File: src/rtl/alu_cmd_master_if.sv
// Signal bundle between alu_cmd_master, its request producer, the shared ALU bus and the response consumer.
// The master modport is the alu_cmd_master view; slave is the environment view.
interface alu_cmd_master_if;
   logic       req_valid;
   logic       req_ready;
   logic [3:0] req_cmd;
   logic [3:0] req_a;
   logic [3:0] req_b;

   logic [3:0] alu_a;
   logic [3:0] alu_b;
   logic [3:0] alu_cmd;
   logic       alu_oe;
   logic [7:0] alu_out;

   logic       rsp_valid;
   logic       rsp_ready;
   logic [7:0] rsp_data;
   logic [3:0] rsp_cmd;
   logic       rsp_err;

   modport master (
      input  req_valid, req_cmd, req_a, req_b, alu_out, rsp_ready,
      output req_ready, alu_a, alu_b, alu_cmd, alu_oe, rsp_valid, rsp_data, rsp_cmd, rsp_err
   );

   modport slave (
      output req_valid, req_cmd, req_a, req_b, alu_out, rsp_ready,
      input  req_ready, alu_a, alu_b, alu_cmd, alu_oe, rsp_valid, rsp_data, rsp_cmd, rsp_err
   );
endinterface

File: src/rtl/alu_cmd_master.sv
// Queues ALU requests, drives one at a time onto the ALU bus for SETTLE cycles, returns the captured result.
// Latency SETTLE+2 cycles from accept to rsp_valid (2 for divide-by-zero); req_ready drops when the FIFO is full.
module alu_cmd_master #(
   parameter int DEPTH  = 4,
   parameter int SETTLE = 2
) (
   input  logic                    clk,
   input  logic                    rst_n,
   alu_cmd_master_if.master        bus,
   output logic [15:0]             op_count
);

   localparam int         AW      = (DEPTH > 1) ? $clog2(DEPTH) : 1;
   localparam int         CW      = (SETTLE > 1) ? $clog2(SETTLE) : 1;
   localparam logic [3:0] CMD_DIV = 4'b0110;

   typedef struct packed {
      logic [3:0] cmd;
      logic [3:0] a;
      logic [3:0] b;
   } req_t;

   typedef enum logic [1:0] {IDLE, DRIVE, RESP} state_t;

   req_t          mem [DEPTH];
   logic [AW-1:0] wr_ptr;
   logic [AW-1:0] rd_ptr;
   logic          fifo_full;
   logic          fifo_empty;
   logic          push;
   logic          pop;
   req_t          head;
   logic          div_zero;

   state_t        state;
   state_t        state_nxt;
   logic [CW-1:0] settle_cnt;
   logic          last_drive;
   logic          alu_oe;
   logic          rsp_valid;

   logic [3:0]    alu_a_q;
   logic [3:0]    alu_b_q;
   logic [3:0]    alu_cmd_q;
   logic [7:0]    rsp_data_q;
   logic [3:0]    rsp_cmd_q;
   logic          rsp_err_q;
   logic [15:0]   op_count_q;

   assign bus.req_ready = rst_n && !fifo_full;
   assign push          = bus.req_valid && bus.req_ready;
   assign head          = mem[rd_ptr];
   assign div_zero      = (head.cmd == CMD_DIV) && (head.b == 4'd0);
   assign last_drive    = (settle_cnt == CW'(SETTLE - 1));

   always_comb begin
      state_nxt = state;
      pop       = 1'b0;
      alu_oe    = 1'b0;
      rsp_valid = 1'b0;
      unique case (state)
         IDLE: begin
            if (!fifo_empty) begin
               pop       = 1'b1;
               state_nxt = div_zero ? RESP : DRIVE;
            end
         end
         DRIVE: begin
            alu_oe = 1'b1;
            if (last_drive) state_nxt = RESP;
         end
         RESP: begin
            rsp_valid = 1'b1;
            if (bus.rsp_ready) state_nxt = IDLE;
         end
         default: state_nxt = IDLE;
      endcase
   end

   always_ff @(posedge clk) begin
      if (!rst_n) begin
         state      <= IDLE;
         wr_ptr     <= '0;
         rd_ptr     <= '0;
         fifo_full  <= 1'b0;
         fifo_empty <= 1'b1;
         settle_cnt <= '0;
         alu_a_q    <= 4'd0;
         alu_b_q    <= 4'd0;
         alu_cmd_q  <= 4'd0;
         rsp_data_q <= 8'd0;
         rsp_cmd_q  <= 4'd0;
         rsp_err_q  <= 1'b0;
         op_count_q <= 16'd0;
      end else begin
         state <= state_nxt;
         if (push) wr_ptr <= wr_ptr + AW'(1);
         if (pop)  rd_ptr <= rd_ptr + AW'(1);
         // Simultaneous push and pop leaves the occupancy, and so both flags, unchanged.
         if (push && !pop) begin
            fifo_empty <= 1'b0;
            fifo_full  <= ((wr_ptr + AW'(1)) == rd_ptr);
         end else if (pop && !push) begin
            fifo_full  <= 1'b0;
            fifo_empty <= ((rd_ptr + AW'(1)) == wr_ptr);
         end

         if (pop) begin
            rsp_cmd_q  <= head.cmd;
            settle_cnt <= '0;
            if (div_zero) begin
               rsp_data_q <= 8'hFF;
               rsp_err_q  <= 1'b1;
            end else begin
               // The ALU bus registers only change for operations that actually drive it.
               alu_a_q   <= head.a;
               alu_b_q   <= head.b;
               alu_cmd_q <= head.cmd;
            end
         end

         if (state == DRIVE) begin
            settle_cnt <= settle_cnt + CW'(1);
            if (last_drive) begin
               rsp_data_q <= bus.alu_out;
               rsp_err_q  <= 1'b0;
            end
         end

         if (rsp_valid && bus.rsp_ready) op_count_q <= op_count_q + 16'd1;
      end
   end

   always_ff @(posedge clk) begin
      if (push) mem[wr_ptr] <= {bus.req_cmd, bus.req_a, bus.req_b};
   end

   assign bus.alu_a     = alu_a_q;
   assign bus.alu_b     = alu_b_q;
   assign bus.alu_cmd   = alu_cmd_q;
   assign bus.alu_oe    = alu_oe;
   assign bus.rsp_valid = rsp_valid;
   assign bus.rsp_data  = rsp_data_q;
   assign bus.rsp_cmd   = rsp_cmd_q;
   assign bus.rsp_err   = rsp_err_q;
   assign op_count      = op_count_q;

endmodule

File: src/flat_wrapper.sv
// flat-port wrapper written by rule: the top's interface ports become plain ports
module alu_cmd_master_flat 
#(
   parameter int DEPTH  = 4,
   parameter int SETTLE = 2
)
  (clk, rst_n, op_count, bus_req_valid, bus_req_cmd, bus_req_a, bus_req_b, bus_alu_out, bus_rsp_ready, bus_req_ready, bus_alu_a, bus_alu_b, bus_alu_cmd, bus_alu_oe, bus_rsp_valid, bus_rsp_data, bus_rsp_cmd, bus_rsp_err);
  alu_cmd_master_if bus_i ();
  input  logic clk;
  input  logic rst_n;
  output logic [15:0] op_count;
  input wire logic [$bits(bus_i.req_valid)-1:0] bus_req_valid;
  input wire logic [$bits(bus_i.req_cmd)-1:0] bus_req_cmd;
  input wire logic [$bits(bus_i.req_a)-1:0] bus_req_a;
  input wire logic [$bits(bus_i.req_b)-1:0] bus_req_b;
  input wire logic [$bits(bus_i.alu_out)-1:0] bus_alu_out;
  input wire logic [$bits(bus_i.rsp_ready)-1:0] bus_rsp_ready;
  output wire logic [$bits(bus_i.req_ready)-1:0] bus_req_ready;
  output wire logic [$bits(bus_i.alu_a)-1:0] bus_alu_a;
  output wire logic [$bits(bus_i.alu_b)-1:0] bus_alu_b;
  output wire logic [$bits(bus_i.alu_cmd)-1:0] bus_alu_cmd;
  output wire logic [$bits(bus_i.alu_oe)-1:0] bus_alu_oe;
  output wire logic [$bits(bus_i.rsp_valid)-1:0] bus_rsp_valid;
  output wire logic [$bits(bus_i.rsp_data)-1:0] bus_rsp_data;
  output wire logic [$bits(bus_i.rsp_cmd)-1:0] bus_rsp_cmd;
  output wire logic [$bits(bus_i.rsp_err)-1:0] bus_rsp_err;
  assign bus_i.req_valid = bus_req_valid;
  assign bus_i.req_cmd = bus_req_cmd;
  assign bus_i.req_a = bus_req_a;
  assign bus_i.req_b = bus_req_b;
  assign bus_i.alu_out = bus_alu_out;
  assign bus_i.rsp_ready = bus_rsp_ready;
  assign bus_req_ready = bus_i.req_ready;
  assign bus_alu_a = bus_i.alu_a;
  assign bus_alu_b = bus_i.alu_b;
  assign bus_alu_cmd = bus_i.alu_cmd;
  assign bus_alu_oe = bus_i.alu_oe;
  assign bus_rsp_valid = bus_i.rsp_valid;
  assign bus_rsp_data = bus_i.rsp_data;
  assign bus_rsp_cmd = bus_i.rsp_cmd;
  assign bus_rsp_err = bus_i.rsp_err;
  alu_cmd_master #(.DEPTH(DEPTH), .SETTLE(SETTLE)) u_core (.clk(clk), .rst_n(rst_n), .bus(bus_i), .op_count(op_count));
endmodule
File: config.mk
export PLATFORM = asap7
export DESIGN_NAME = alu_cmd_master_flat
export DESIGN_NICKNAME = d
export VERILOG_FILES = /design/src/rtl/alu_cmd_master_if.sv /design/src/rtl/alu_cmd_master.sv /design/src/flat_wrapper.sv
export SDC_FILE = /design/constraint.sdc
export NUM_CORES = 1
export LEC_CHECK = 0
export BUFFER_PORTS_ARGS = -buffer_cell BUFx2_ASAP7_75t_R
export CAP_MARGIN = 20
export CORE_MARGIN = 1.2
export CORE_UTILIZATION = 55
export CORNER = BC
export CTS_CLUSTER_DIAMETER = 40
export CTS_CLUSTER_SIZE = 12
export DETAILED_ROUTE_END_ITERATION = 12
export GPL_TIMING_DRIVEN = 0
export PLACE_DENSITY_LB_ADDON = 0.05
export SETUP_SLACK_MARGIN = 40.0
export SLEW_MARGIN = 20
export SYNTH_ARGS = -nofsm -noshare
export SYNTH_HDL_FRONTEND = slang
export SYNTH_SLANG_ARGS = --single-unit
File: constraint.sdc
# times in ps, capacitances in fF
create_clock -name clk -period 345 [get_ports clk]
set_clock_uncertainty 15 [all_clocks]
set_input_delay 34.5 -clock clk [delete_from_list [all_inputs] [get_ports clk]]
set_output_delay 34.5 -clock clk [all_outputs]
set_load 2 [all_outputs]
# Word-level counts from Yosys, hierarchy flattened
# Memories as Yosys holds them, arrays and structs flattened. A register that Yosys moved wholly into a read port is not among the register bits.
# Cells that the tools add are included.
[word_totals] regBits=50 latchBits=0 ramBits=48 romBits=0 in_bits=24 output_inout_bits=44 wordCells=69 n_memories=1
[classes] addsub=4 n_mul=0 div=0 n_lt_le_gt_ge=0 eq_ne=8 n_shift=0 n_mux=27 bitwise_logic=1 reduce_logical=15
[mem_list] name="u_core.mem" words=4 width=12 read_ports=1 rd_ports_with_merged_regs=1 write_ports=1 line_no="alu_cmd_master.sv:25" text="req_t mem [DEPTH];"
[op_table] op="$mux 8" count=4
[op_table] op="$add 16x1->16 const B" count=1
[op_table] op="$mux 1" count=16
[op_table] op="$mux 2" count=6
[op_table] op="$logic_and 1x1->1" count=6
[op_table] op="$pmux 2 s3" count=1
[op_table] op="$add 2x1->2 const B" count=2
[op_table] op="$eq 2x2->1" count=2
[op_table] op="$eq 4x3->1 const B" count=1
[op_table] op="$logic_not 4->1" count=1
[op_table] op="$ne 2x2->1 const B" count=2
[op_table] op="$reduce_bool 2->1" count=2
[op_table] op="$logic_not 1->1" count=3
[op_table] op="$reduce_and 3->1" count=1
[op_table] op="$eq 2x1->1 const B" count=1
[op_table] op="$eq 2x2->1 const B" count=1
[op_table] op="$logic_not 2->1" count=1
[op_table] op="$ne 2x1->1 const B" count=1
[op_table] op="$reduce_and 2->1" count=1
[op_table] op="$add 1x1->1 const B" count=1
[op_table] op="$not 1->1" count=1

# Logic depth before layout (Yosys ltp)
# Gate-level depths: netlist (run 1).
[depth] depth_word=7 ltp_mapped=8 mapped_depth_nobuf=6

# Worst setup path before layout (run 1)
# No wires, ideal clock.
[synth_timing] path_type="register -> register" from="register with a tool-made name" to="register u_core.alu_a_q[0], in the netlist u_core.bus.alu_a[0]" arrival_ps=214.4 t_required_ps=314.7 path_slack_ps=100.4 stages_incl_launch_ff=8 n_path_buf=1 cell_sequence="DFFHQNx1 BUFx3 NAND2x1 OA211x2 OR4x1 OR4x1 NAND2x1 OA211x2"
[synth_lines] item="to (signal assigned)" line_no="alu_cmd_master.sv:116" text="alu_a_q <= head.a;"
[synth_lines] item="to (decl)" line_no="alu_cmd_master.sv:42" text="logic [3:0] alu_a_q;"

==> results of run 1 <==
[worst max-delay path: cells and delay by family, from the launching register on]
family | cells | cell delay [ps]
simple gates | 3 | 96
compound gates | 2 | 66
flops | 1 | 47
buf+inv | 1 | 29
[through the flow]
stage                     power (uW)  hold slack (ps)  cells  area, um2  utilization [%]
final                           1240             3.44    711       77.3             68.0
after global routing            1280             1.32    711       77.3             68.0
after detailed placement         970             21.2    652       72.2             63.5
after floorplan                  913             20.1    508       65.1                -
after CTS                       1250             1.75    711       77.3             68.0
after global placement           966             20.8    652       72.2             63.5
[layer usage]
layer  vias up  track usage (%)  share of wire (%)
M7           -                0                  0
M6           0                0                  0
M5           0             3.35                3.7
M4          43             2.15                8.8
M3         233             17.3                 47
M2        2415             20.7                 41
M1        1917                -                  -
[layout make-up]
type	count	area (um2)	share of cell area (%)
timing repair buffer	109	7.95	10.3
tap	78	2.27	2.94
clock buffer	14	1.81	2.34
multi-input combinational	307	30.6	39.5
inverter	73	3.19	4.13
sequential	100	29.2	37.7
clock inverter	2	0.146	0.189
buffer	28	2.23	2.89
[layout by cell type (no fill, tap or decap), drive strengths merged, types with 16 or more instances in the layout]
cell | netlist | layout
BUF | 28 | 151
DFFHQN | 100 | 100
INV | 73 | 75
AO21 | 68 | 68
NOR2 | 38 | 38
AND3 | 29 | 29
OA211 | 26 | 26
NAND2 | 25 | 25
AND2 | 21 | 21
OAI21 | 20 | 20
OR3 | 16 | 16
[worst max-delay path by stage]
| stage | to | cells past startpoint | slack, ps | start |
|---|---|---|---|---|
| 6_report | u_core.bus.alu_a[0] | 6 | 80 | flip-flop |
| 5_1_grt | u_core.bus.alu_a[1] | 7 | 72 | flip-flop |
| 4_1_cts | u_core.bus.alu_a[0] | 7 | 81 | flip-flop |
| 3_5_place_dp | u_core.bus.alu_a[0] | 7 | 78 | flip-flop |
| 3_3_place_gp | u_core.bus.alu_a[1] | 7 | 78 | flip-flop |
| 2_1_floorplan | u_core.bus.alu_a[0] | 7 | 100 | flip-flop |
[kinds of logic after synthesis]
logic type	after synthesis	synth area share [%]
simple gates	158	21.7
xor+xnor	9	2.22
buf+inv	101	8.33
compound gates	140	23.0
flops	100	44.8
[what timing repair did]
action / 4_1_cts / 5_1_grt
hold buffers: 43 / 0
endpoints found under the hold margin: 57 / 0
resized for setup: 0 / 0
[flip-flops by register name, indices dropped and copies added, names as in the netlist, named ones only]
name                 flops
u_core.bus.alu_a         4
u_core.bus.alu_b         4
u_core.bus.alu_cmd       4
u_core.bus.rsp_cmd       4
u_core.bus.rsp_data      8
u_core.bus.rsp_err       1
u_core.fifo_empty        1
u_core.fifo_full         1
u_core.last_drive        1
u_core.mem              48
u_core.op_count         16
u_core.rd_ptr            2
u_core.state             2
u_core.wr_ptr            2
[report_power, final]
group          switching [uW]  internal [uW]
Clock                     146            135
Combinational             156            192
Sequential               55.7            560
==> results.yml, run 1 <==
yosys:
  ys_seq_area_share_pct: 44.8
  syn_area_um2: 65.1
  synth_ff_type: "DFFHQNx1"
  postSynthCellCount: 508
  yosysWarnings: 1
  synth.most_common_cell: "DFFHQNx1"
  syn_avg_cell_area_um2: 0.128
  synth_seq_cells: 100
  synth_nets: 532
  synthArstFlopShare_pct: 0
  synth_top_area_cell: "DFFHQNx1"
  netlist.area_leader.share_pct: 44.8
  ys_top_cells_by_area: "DFFHQNx1, AO21x1, NOR2x1, INVx1, OA211x2"
  synth_cell_types: 24
  synth_common_cells: "DFFHQNx1, INVx1, AO21x1, NOR2x1, AND3x1"
power:
  ir_drop_mv: 7.77
  cellLeakagePower_uw: 0.0475
  power_density_nw_per_um2: 16100
grt:
  grt_first_pass_wirelength_um: 2080
  overflow: 0
  grtUsageTotal_pct: 8.88
  grt_max_degree: 16
  grt_pass1_vias: 4460
cells_and_area:
  syn2layout_area_growth_pct: 18.7
  nNetsFinal: 652
  drive_above_1_share_pct: 36.7
  fillers: 621
  n_antenna_cell: 0
critical_path:
  crit_chain: "BUFx2 > OA211x2 > OR4x1 > OR4x1 > NAND2x1 > OA211x2"
  cp-start-kind: "flip-flop"
  worstSetupPathType: "reg2reg"
  path_max_fanout: 10
  r2r_cells: 6
  crit_path_top_delay_cell: "DFFHQNx1"
  timing.rr.end: "u_core.bus.alu_a[0]"
  cpPeakStageDelay_ps: 47
  r2r_slack_ps: 80
  cp.arrival_ps: 292
  cp.required_ps: 372
  end_kind: "flip-flop"
floorplanning:
  dieArea_um2: 176
  core_um2: 114
  boundaryPins: 68
  fp.dieH_um: 13.3
  fp-row-count: 39
  initial_core_util_pct: 57.3
  die_w_um: 13.3
sta:
  timing.final.crit_share_pct: 76.9
  finalHoldViolations: 0
  setup_ws_ps: 79.6
  rsz0062_at_grt: "false"
  timing.fmax_mhz: 3770
  period_minus_slack_ps: 265
  relSlewSlack_pct: 79.8
  worst_slew_pin_slew_ps: 64.6
  setup_tns_ps: 0
  drv_slew: 0
  finalSetupViolCount: 0
worst_hold_path:
  hold_path_depth: 4
  hold-path-endpoint: "u_core.mem[3][7]"
  hp-start: "bus_req_a[3]"
  min_path_type: "in2reg"
detailed_routing:
  drtPass1Iterations: 3
  route.m3.wl_um: 586
  post_drt_wl_per_cell_um: 1.77
  dr_wl_m4_um: 110
  drt-total-wl_um: 1260
  ant_nets: 0
  drtIter0Drc: 88
  wl_m2_um: 511
  drcViolationCount: 0
  num_vias: 4608
  viasPerCell: 6.48
cts:
  clk_latency_ps: 49
  root_buffer: "BUFx4"
  clkTransAtPathRegs_ps: 22
  cts.sinks: 100
  postCtsSetupBuffers: 0
  clockBufferDepth: 2
  tritoncts: "built"
  h-tree-depth: 3
  cts_buffers: 9
placement:
  port_buffers: 66
  place_worst_setup_slack_ps: 78.0
  hpwl_um: 909
  gp_congestion: 0.581
status:
  status: "complete, no violations"
job:
  max-cap-violations: 0
(Power assumes the default switching activity.)
==> run 2, diff against run 1 <==
--- a/config.mk
+++ b/config.mk
@@ -5,10 +5,11 @@
 export SDC_FILE = /design/constraint.sdc
 export NUM_CORES = 1
 export LEC_CHECK = 0
+export ABC_AREA = 1
 export BUFFER_PORTS_ARGS = -buffer_cell BUFx2_ASAP7_75t_R
 export CAP_MARGIN = 20
 export CORE_MARGIN = 1.2
-export CORE_UTILIZATION = 55
+export CORE_UTILIZATION = 53
 export CORNER = BC
 export CTS_CLUSTER_DIAMETER = 40
 export CTS_CLUSTER_SIZE = 12
==> constraint.sdc (replaced) <==
# times in ps, capacitances in fF
create_clock -name clk -period 240 [get_ports clk]
set_clock_uncertainty 15 [all_clocks]
set_input_delay 24 -clock clk [delete_from_list [all_inputs] [get_ports clk]]
set_output_delay 24 -clock clk [all_outputs]
set_load 2 [all_outputs]
==> run 2 against run 1 <==
- die area up 13%
- area after synthesis grew 12%
- final cell count grew 14%
- sequential cell count is the same
- design area grew 17%
- synthesized cell count grew 9.3%
- sequential power up 56%
- combinational power grew to 3.3 times the previous value
==> results.yml, run 2 <==
status:
  status: "complete, no violations"
power:
  power_density_nw_per_um2: 27700
  cellLeakagePower_uw: 0.0561
  ir_drop_mv: 8.14
  power.total_uw: 2510
critical_path:
  cp-start-kind: "flip-flop"
  path_max_fanout: 8
  worstSetupPathType: "reg2reg"
  cp.required_ps: 261
  cp.arrival_ps: 256
  r2r_cells: 12
  end_kind: "flip-flop"
worst_hold_path:
  hold_path_depth: 4
  min_path_type: "in2reg"
detailed_routing:
  drcViolationCount: 0
  ant_nets: 0
  drt-total-wl_um: 1390
  num_vias: 4977
  post_drt_wl_per_cell_um: 1.72
  drtIter0Drc: 85
  viasPerCell: 6.17
  drtPass1Iterations: 2
yosys:
  netlist.area_leader.share_pct: 40.1
  synth_ff_type: "DFFHQNx1"
  yosysWarnings: 1
  synth_top_area_cell: "DFFHQNx1"
  ys_seq_area_share_pct: 40.1
  syn_area_um2: 72.8
  synth_nets: 579
  synth_common_cells: "NOR2x1, DFFHQNx1, INVx1, AO21x1, NAND2x1"
  syn_avg_cell_area_um2: 0.131
  synth.most_common_cell: "NOR2x1"
  synth_seq_cells: 100
  postSynthCellCount: 555
  synth_cell_types: 33
  ys_top_cells_by_area: "DFFHQNx1, NOR2x1, AO21x1, OAI21x1, NAND2x1"
  synthArstFlopShare_pct: 0
cts:
  tritoncts: "built"
  cts.sinks: 100
  clockBufferDepth: 2
  clk_latency_ps: 50
  cts_buffers: 9
  clkTransAtPathRegs_ps: 22
  h-tree-depth: 3
  root_buffer: "BUFx4"
grt:
  overflow: 0
  grt_pass1_vias: 4901
  grt_max_degree: 16
  grt_first_pass_wirelength_um: 2250
  grtUsageTotal_pct: 8.82
placement:
  port_buffers: 67
  place_inst: 706
  gp_congestion: 0.529
  hpwl_um: 1000
sta:
  drv_slew: 0
  relSlewSlack_pct: 77.6
  timing.final.crit_share_pct: 98.0
  period_minus_slack_ps: 235
  timing.fmax_mhz: 4250
  finalHoldViolations: 0
  rsz0062_at_grt: "true"
  finalSetupViolCount: 0
  worst_slew_pin_slew_ps: 71.7
cells_and_area:
  drive_above_1_share_pct: 37.8
  n_antenna_cell: 0
  final_cell_mix: "BUFx2, DFFHQNx1, NOR2x1"
  syn2layout_area_growth_pct: 24.5
  layout.cells.non_filler: 807
  final_common_cell: "BUFx2"
  fillers: 719
  regMostFlops: "u_core.mem"
  nNetsFinal: 742
  largest_register_ffs: 48
floorplanning:
  fp.dieH_um: 14.1
  die_w_um: 14.1
  fp-row-count: 42
  dieArea_um2: 199
  boundaryPins: 68
  core_um2: 132
  initial_core_util_pct: 55.0
job:
  max-cap-violations: 0
[run 2: report_power, final]
group	internal [uW]	switching (uW)
Combinational	537	608
Sequential	854	106
Clock	194	211
Total	1580	924
[run 2: cell families after synthesis]
family,synth area share [%]
simple gates,28.9
buf+inv,8.63
xor+xnor,1.10
compound gates,21.3
flops,40.1
[run 2: metrics by stage]
stage	worst slack (ps)	TNS [ps]	util [%]	instance area, um2	hold slack [ps]
floorplan	9.12	0	-	73.6	11.7
global placement	-7.91	-63.0	61.2	80.9	21.4
detailed placement	-9.31	-75.0	61.2	80.9	21.7
CTS	5.58	0	67.9	89.8	3.25
global route	-1.39	-5.58	68.5	90.7	1.10
finish	4.92	0	68.5	90.7	1.88
[run 2: area by class of cell]
class	count	area (um2)	share of cell area [%]
inverter	68	3.24	3.57
timing repair buffer	151	11.6	12.8
buffer	25	3.18	3.51
sequential	100	29.2	32.2
clock inverter	2	0.146	0.161
multi-input combinational	363	39.1	43.1
clock buffer	14	1.81	1.99
tap	84	2.45	2.70
[run 2: repair_timing]
item	in CTS	in global routing
setup buffers	12	5
gates cloned	2	2
hold buffers	64	0
gates resized for setup	22	5
endpoints found under the hold margin	66	0
endpoints found under the setup margin	64	42
pin swaps	14	12
[run 2: worst paths after layout]
| kind | from | to | slack [ps] |
|---|---|---|---|
| setup / recovery | flip-flop | u_core.bus.alu_b[3] | 5 |
| hold / removal | bus_req_valid | u_core.wr_ptr[0] | 2 |
| setup reg to reg | flip-flop | u_core.bus.alu_b[3] | 5 |
| hold reg to reg | u_core.bus.rsp_err | u_core.bus.rsp_err | 22 |
[run 2: routing by layer]
metal | track usage, % | vias up | wire length [um]
M1 | - | 2090 | -
M2 | 18.9 | 2640 | 535
M3 | 18.7 | 194 | 700
M4 | 2.04 | 53 | 93
M5 | 3.24 | 0 | 59
M6 | 0 | 0 | 0
M7 | 0 | - | 0
[run 2: critical path, cell delays in order, from the launching register on]
cell and delay [ps]:
DFFHQNx1 40, BUFx12 23, INVx8 11, BUFx12f 16, NOR2x2 9, NOR2x2 12
NOR2x2 14, NOR2x2 10, NAND2x2 9, OAI21x1 18, BUFx12 25, NAND2x2 6
AOI21x1 8
==> run 3, diff against run 2 <==
--- a/config.mk
+++ b/config.mk
@@ -6,14 +6,14 @@
 export NUM_CORES = 1
 export LEC_CHECK = 0
 export ABC_AREA = 1
-export BUFFER_PORTS_ARGS = -buffer_cell BUFx2_ASAP7_75t_R
 export CAP_MARGIN = 20
 export CORE_MARGIN = 1.2
-export CORE_UTILIZATION = 53
+export CORE_UTILIZATION = 55
 export CORNER = BC
 export CTS_CLUSTER_DIAMETER = 40
 export CTS_CLUSTER_SIZE = 12
 export DETAILED_ROUTE_END_ITERATION = 12
+export DONT_BUFFER_PORTS = 1
 export GPL_TIMING_DRIVEN = 0
 export PLACE_DENSITY_LB_ADDON = 0.05
 export SETUP_SLACK_MARGIN = 40.0
==> run 3 against run 2 <==
- hold slack improved by 4.2 ps
- register-to-register slack about the same
- via count is 1.5% lower
- die area down 3.0%
- power grew 1.3%
- global-route usage up 0.79 points
- sequential cell count did not move
- non-clock buffer count decreased by 30
- worst setup slack gained 0.67 ps
==> results.yml, run 3 (synthesis results as in run 2) <==
critical_path:
  path_max_fanout: 8
  r2r_slack_ps: 6
  cp-start-kind: "flip-flop"
  worstSetupPathType: "reg2reg"
  crit_chain: "BUFx12 > INVx8 > BUFx12f > NOR2x2 > NOR2x2 > NOR2x2 > NOR2x2 > NAND2x2 > OAI21x1 > BUFx12 > NAND2x2 > AOI21x1"
  crit_path_top_delay_cell: "DFFHQNx1"
  cp_common_cell: "NOR2x2"
  cp.arrival_ps: 257
  cp.required_ps: 262
  cpPeakStageDelay_ps: 40
  end_kind: "flip-flop"
sta:
  drv_slew: 0
  finalHoldViolations: 0
  relSlewSlack_pct: 79.4
  rsz0062_at_grt: "true"
  finalSetupViolCount: 0
  timing.fmax_mhz: 4270
  period_minus_slack_ps: 234
  setup_ws_ps: 5.58
  timing.final.crit_share_pct: 97.7
  worst_slew_pin_slew_ps: 65.8
  setup_tns_ps: 0
cells_and_area:
  regMostFlops: "u_core.mem"
  syn2layout_area_growth_pct: 22.5
  largest_register_ffs: 48
  design_area_um2: 89.2
  final_common_cell: "BUFx2"
  ff_latch_area_um2: 29.2
  n_antenna_cell: 0
  postLayoutCoreUtil_pct: 68.7
  fillers: 684
  drive_above_1_share_pct: 35.2
  multiInputGateArea_um2: 39.1
  nNetsFinal: 712
  layout.cells.non_filler: 777
  final_cell_mix: "BUFx2, DFFHQNx1, NOR2x1"
grt:
  grt_max_degree: 16
  grtUsageTotal_pct: 9.61
  overflow: 0
  grt_pass1_vias: 4891
  grt_first_pass_wirelength_um: 2360
detailed_routing:
  drtIter0Drc: 105
  viasPerCell: 6.31
  drcViolationCount: 0
  post_drt_wl_per_cell_um: 1.87
  drtPass1Iterations: 3
  ant_nets: 0
  num_vias: 4900
  drt-total-wl_um: 1450
cts:
  cts.sinks: 100
  cts_buffers: 9
  clkTransAtPathRegs_ps: 21
  h-tree-depth: 3
  root_buffer: "BUFx4"
  tritoncts: "built"
  clk_latency_ps: 49
  clockBufferDepth: 2
placement:
  dpl_cell_area_um2: 76.0
  place_worst_setup_slack_ps: -9.65
  hpwl_um: 971
  place_inst: 639
  gp_congestion: 0.544
  port_buffers: 0
power:
  p_sw_uw: 923
  p_comb_share_pct: 43.7
  clockPowerShare_pct: 18.6
  power_density_nw_per_um2: 28500
  intPower_uw: 1620
  power_frac_seq_pct: 37.7
  switching_share_pct: 36.3
  cellLeakagePower_uw: 0.0553
  ir_drop_mv: 8.73
status:
  status: "complete, no violations"
floorplanning:
  fp-row-count: 42
  dieArea_um2: 193
  core_um2: 130
  boundaryPins: 68
  initial_core_util_pct: 56.1
  die_w_um: 13.9
  fp.dieH_um: 13.9
worst_hold_path:
  min_path_type: "in2reg"
job:
  max-cap-violations: 0
run 3: power by group through the flow:
stage	Combinational (uW)	Clock (uW)	Sequential, uW
after floorplan	872	0	978
after global placement	940	0	985
after detailed placement	947	0	985
after CTS	1080	477	959
after global routing	1160	492	966
final	1110	473	958
run 3: repair_timing:
| item | 4_1_cts | 5_1_grt |
|---|---|---|
| setup buffers | 21 | 2 |
| gates resized for setup | 21 | 5 |
| pin swaps | 23 | 9 |
| cloned | 4 | 0 |
| hold buffers | 93 | 2 |
| endpoints found under the hold margin | 79 | 2 |
| setup endpoints to repair | 66 | 49 |
run 3: area by class of cell:
cell class | count | area share [%]
clock buffers | 16 | 2.75
plain buffers | 25 | 3.53
repair buffers | 121 | 10.7
inverters | 68 | 3.66
multi-input cells | 363 | 43.8
flip-flops and latches | 100 | 32.7
well taps | 84 | 2.75
run 3: per-layer routing:
layer  global-route usage [%]  routed length (um)
M4                       2.15                  74
M5                       3.18                  55
M2                       20.0                 551
M7                          0                   0
M6                          0                   0
M3                       21.1                 770
run 3: path summary, 6_finish.rpt:
kind,to,cells after the start,start
worst min register to register,u_core.bus.rsp_err,1,u_core.bus.rsp_err
worst max register to register,u_core.bus.alu_cmd[2],12,flip-flop
worst max-delay path,u_core.bus.alu_cmd[2],12,flip-flop
worst min-delay path,u_core.wr_ptr[1],4,bus_req_valid
run 3: through the flow:
stage,hold WS [ps],power (uW)
after floorplan,11.7,1850
after global placement,12.2,1930
after detailed placement,12.5,1930
after CTS,0.238,2520
after global routing,4.48,2620
final,6.10,2540
run 3: worst max-delay path, delay by kind of cell, from the launching register on:
kind,cells,cell delay [ps]
AO/OA/AOI/OAI,2,25
buffers and inverters,4,73
flip-flops,1,40
AND/OR/NAND/NOR,6,61
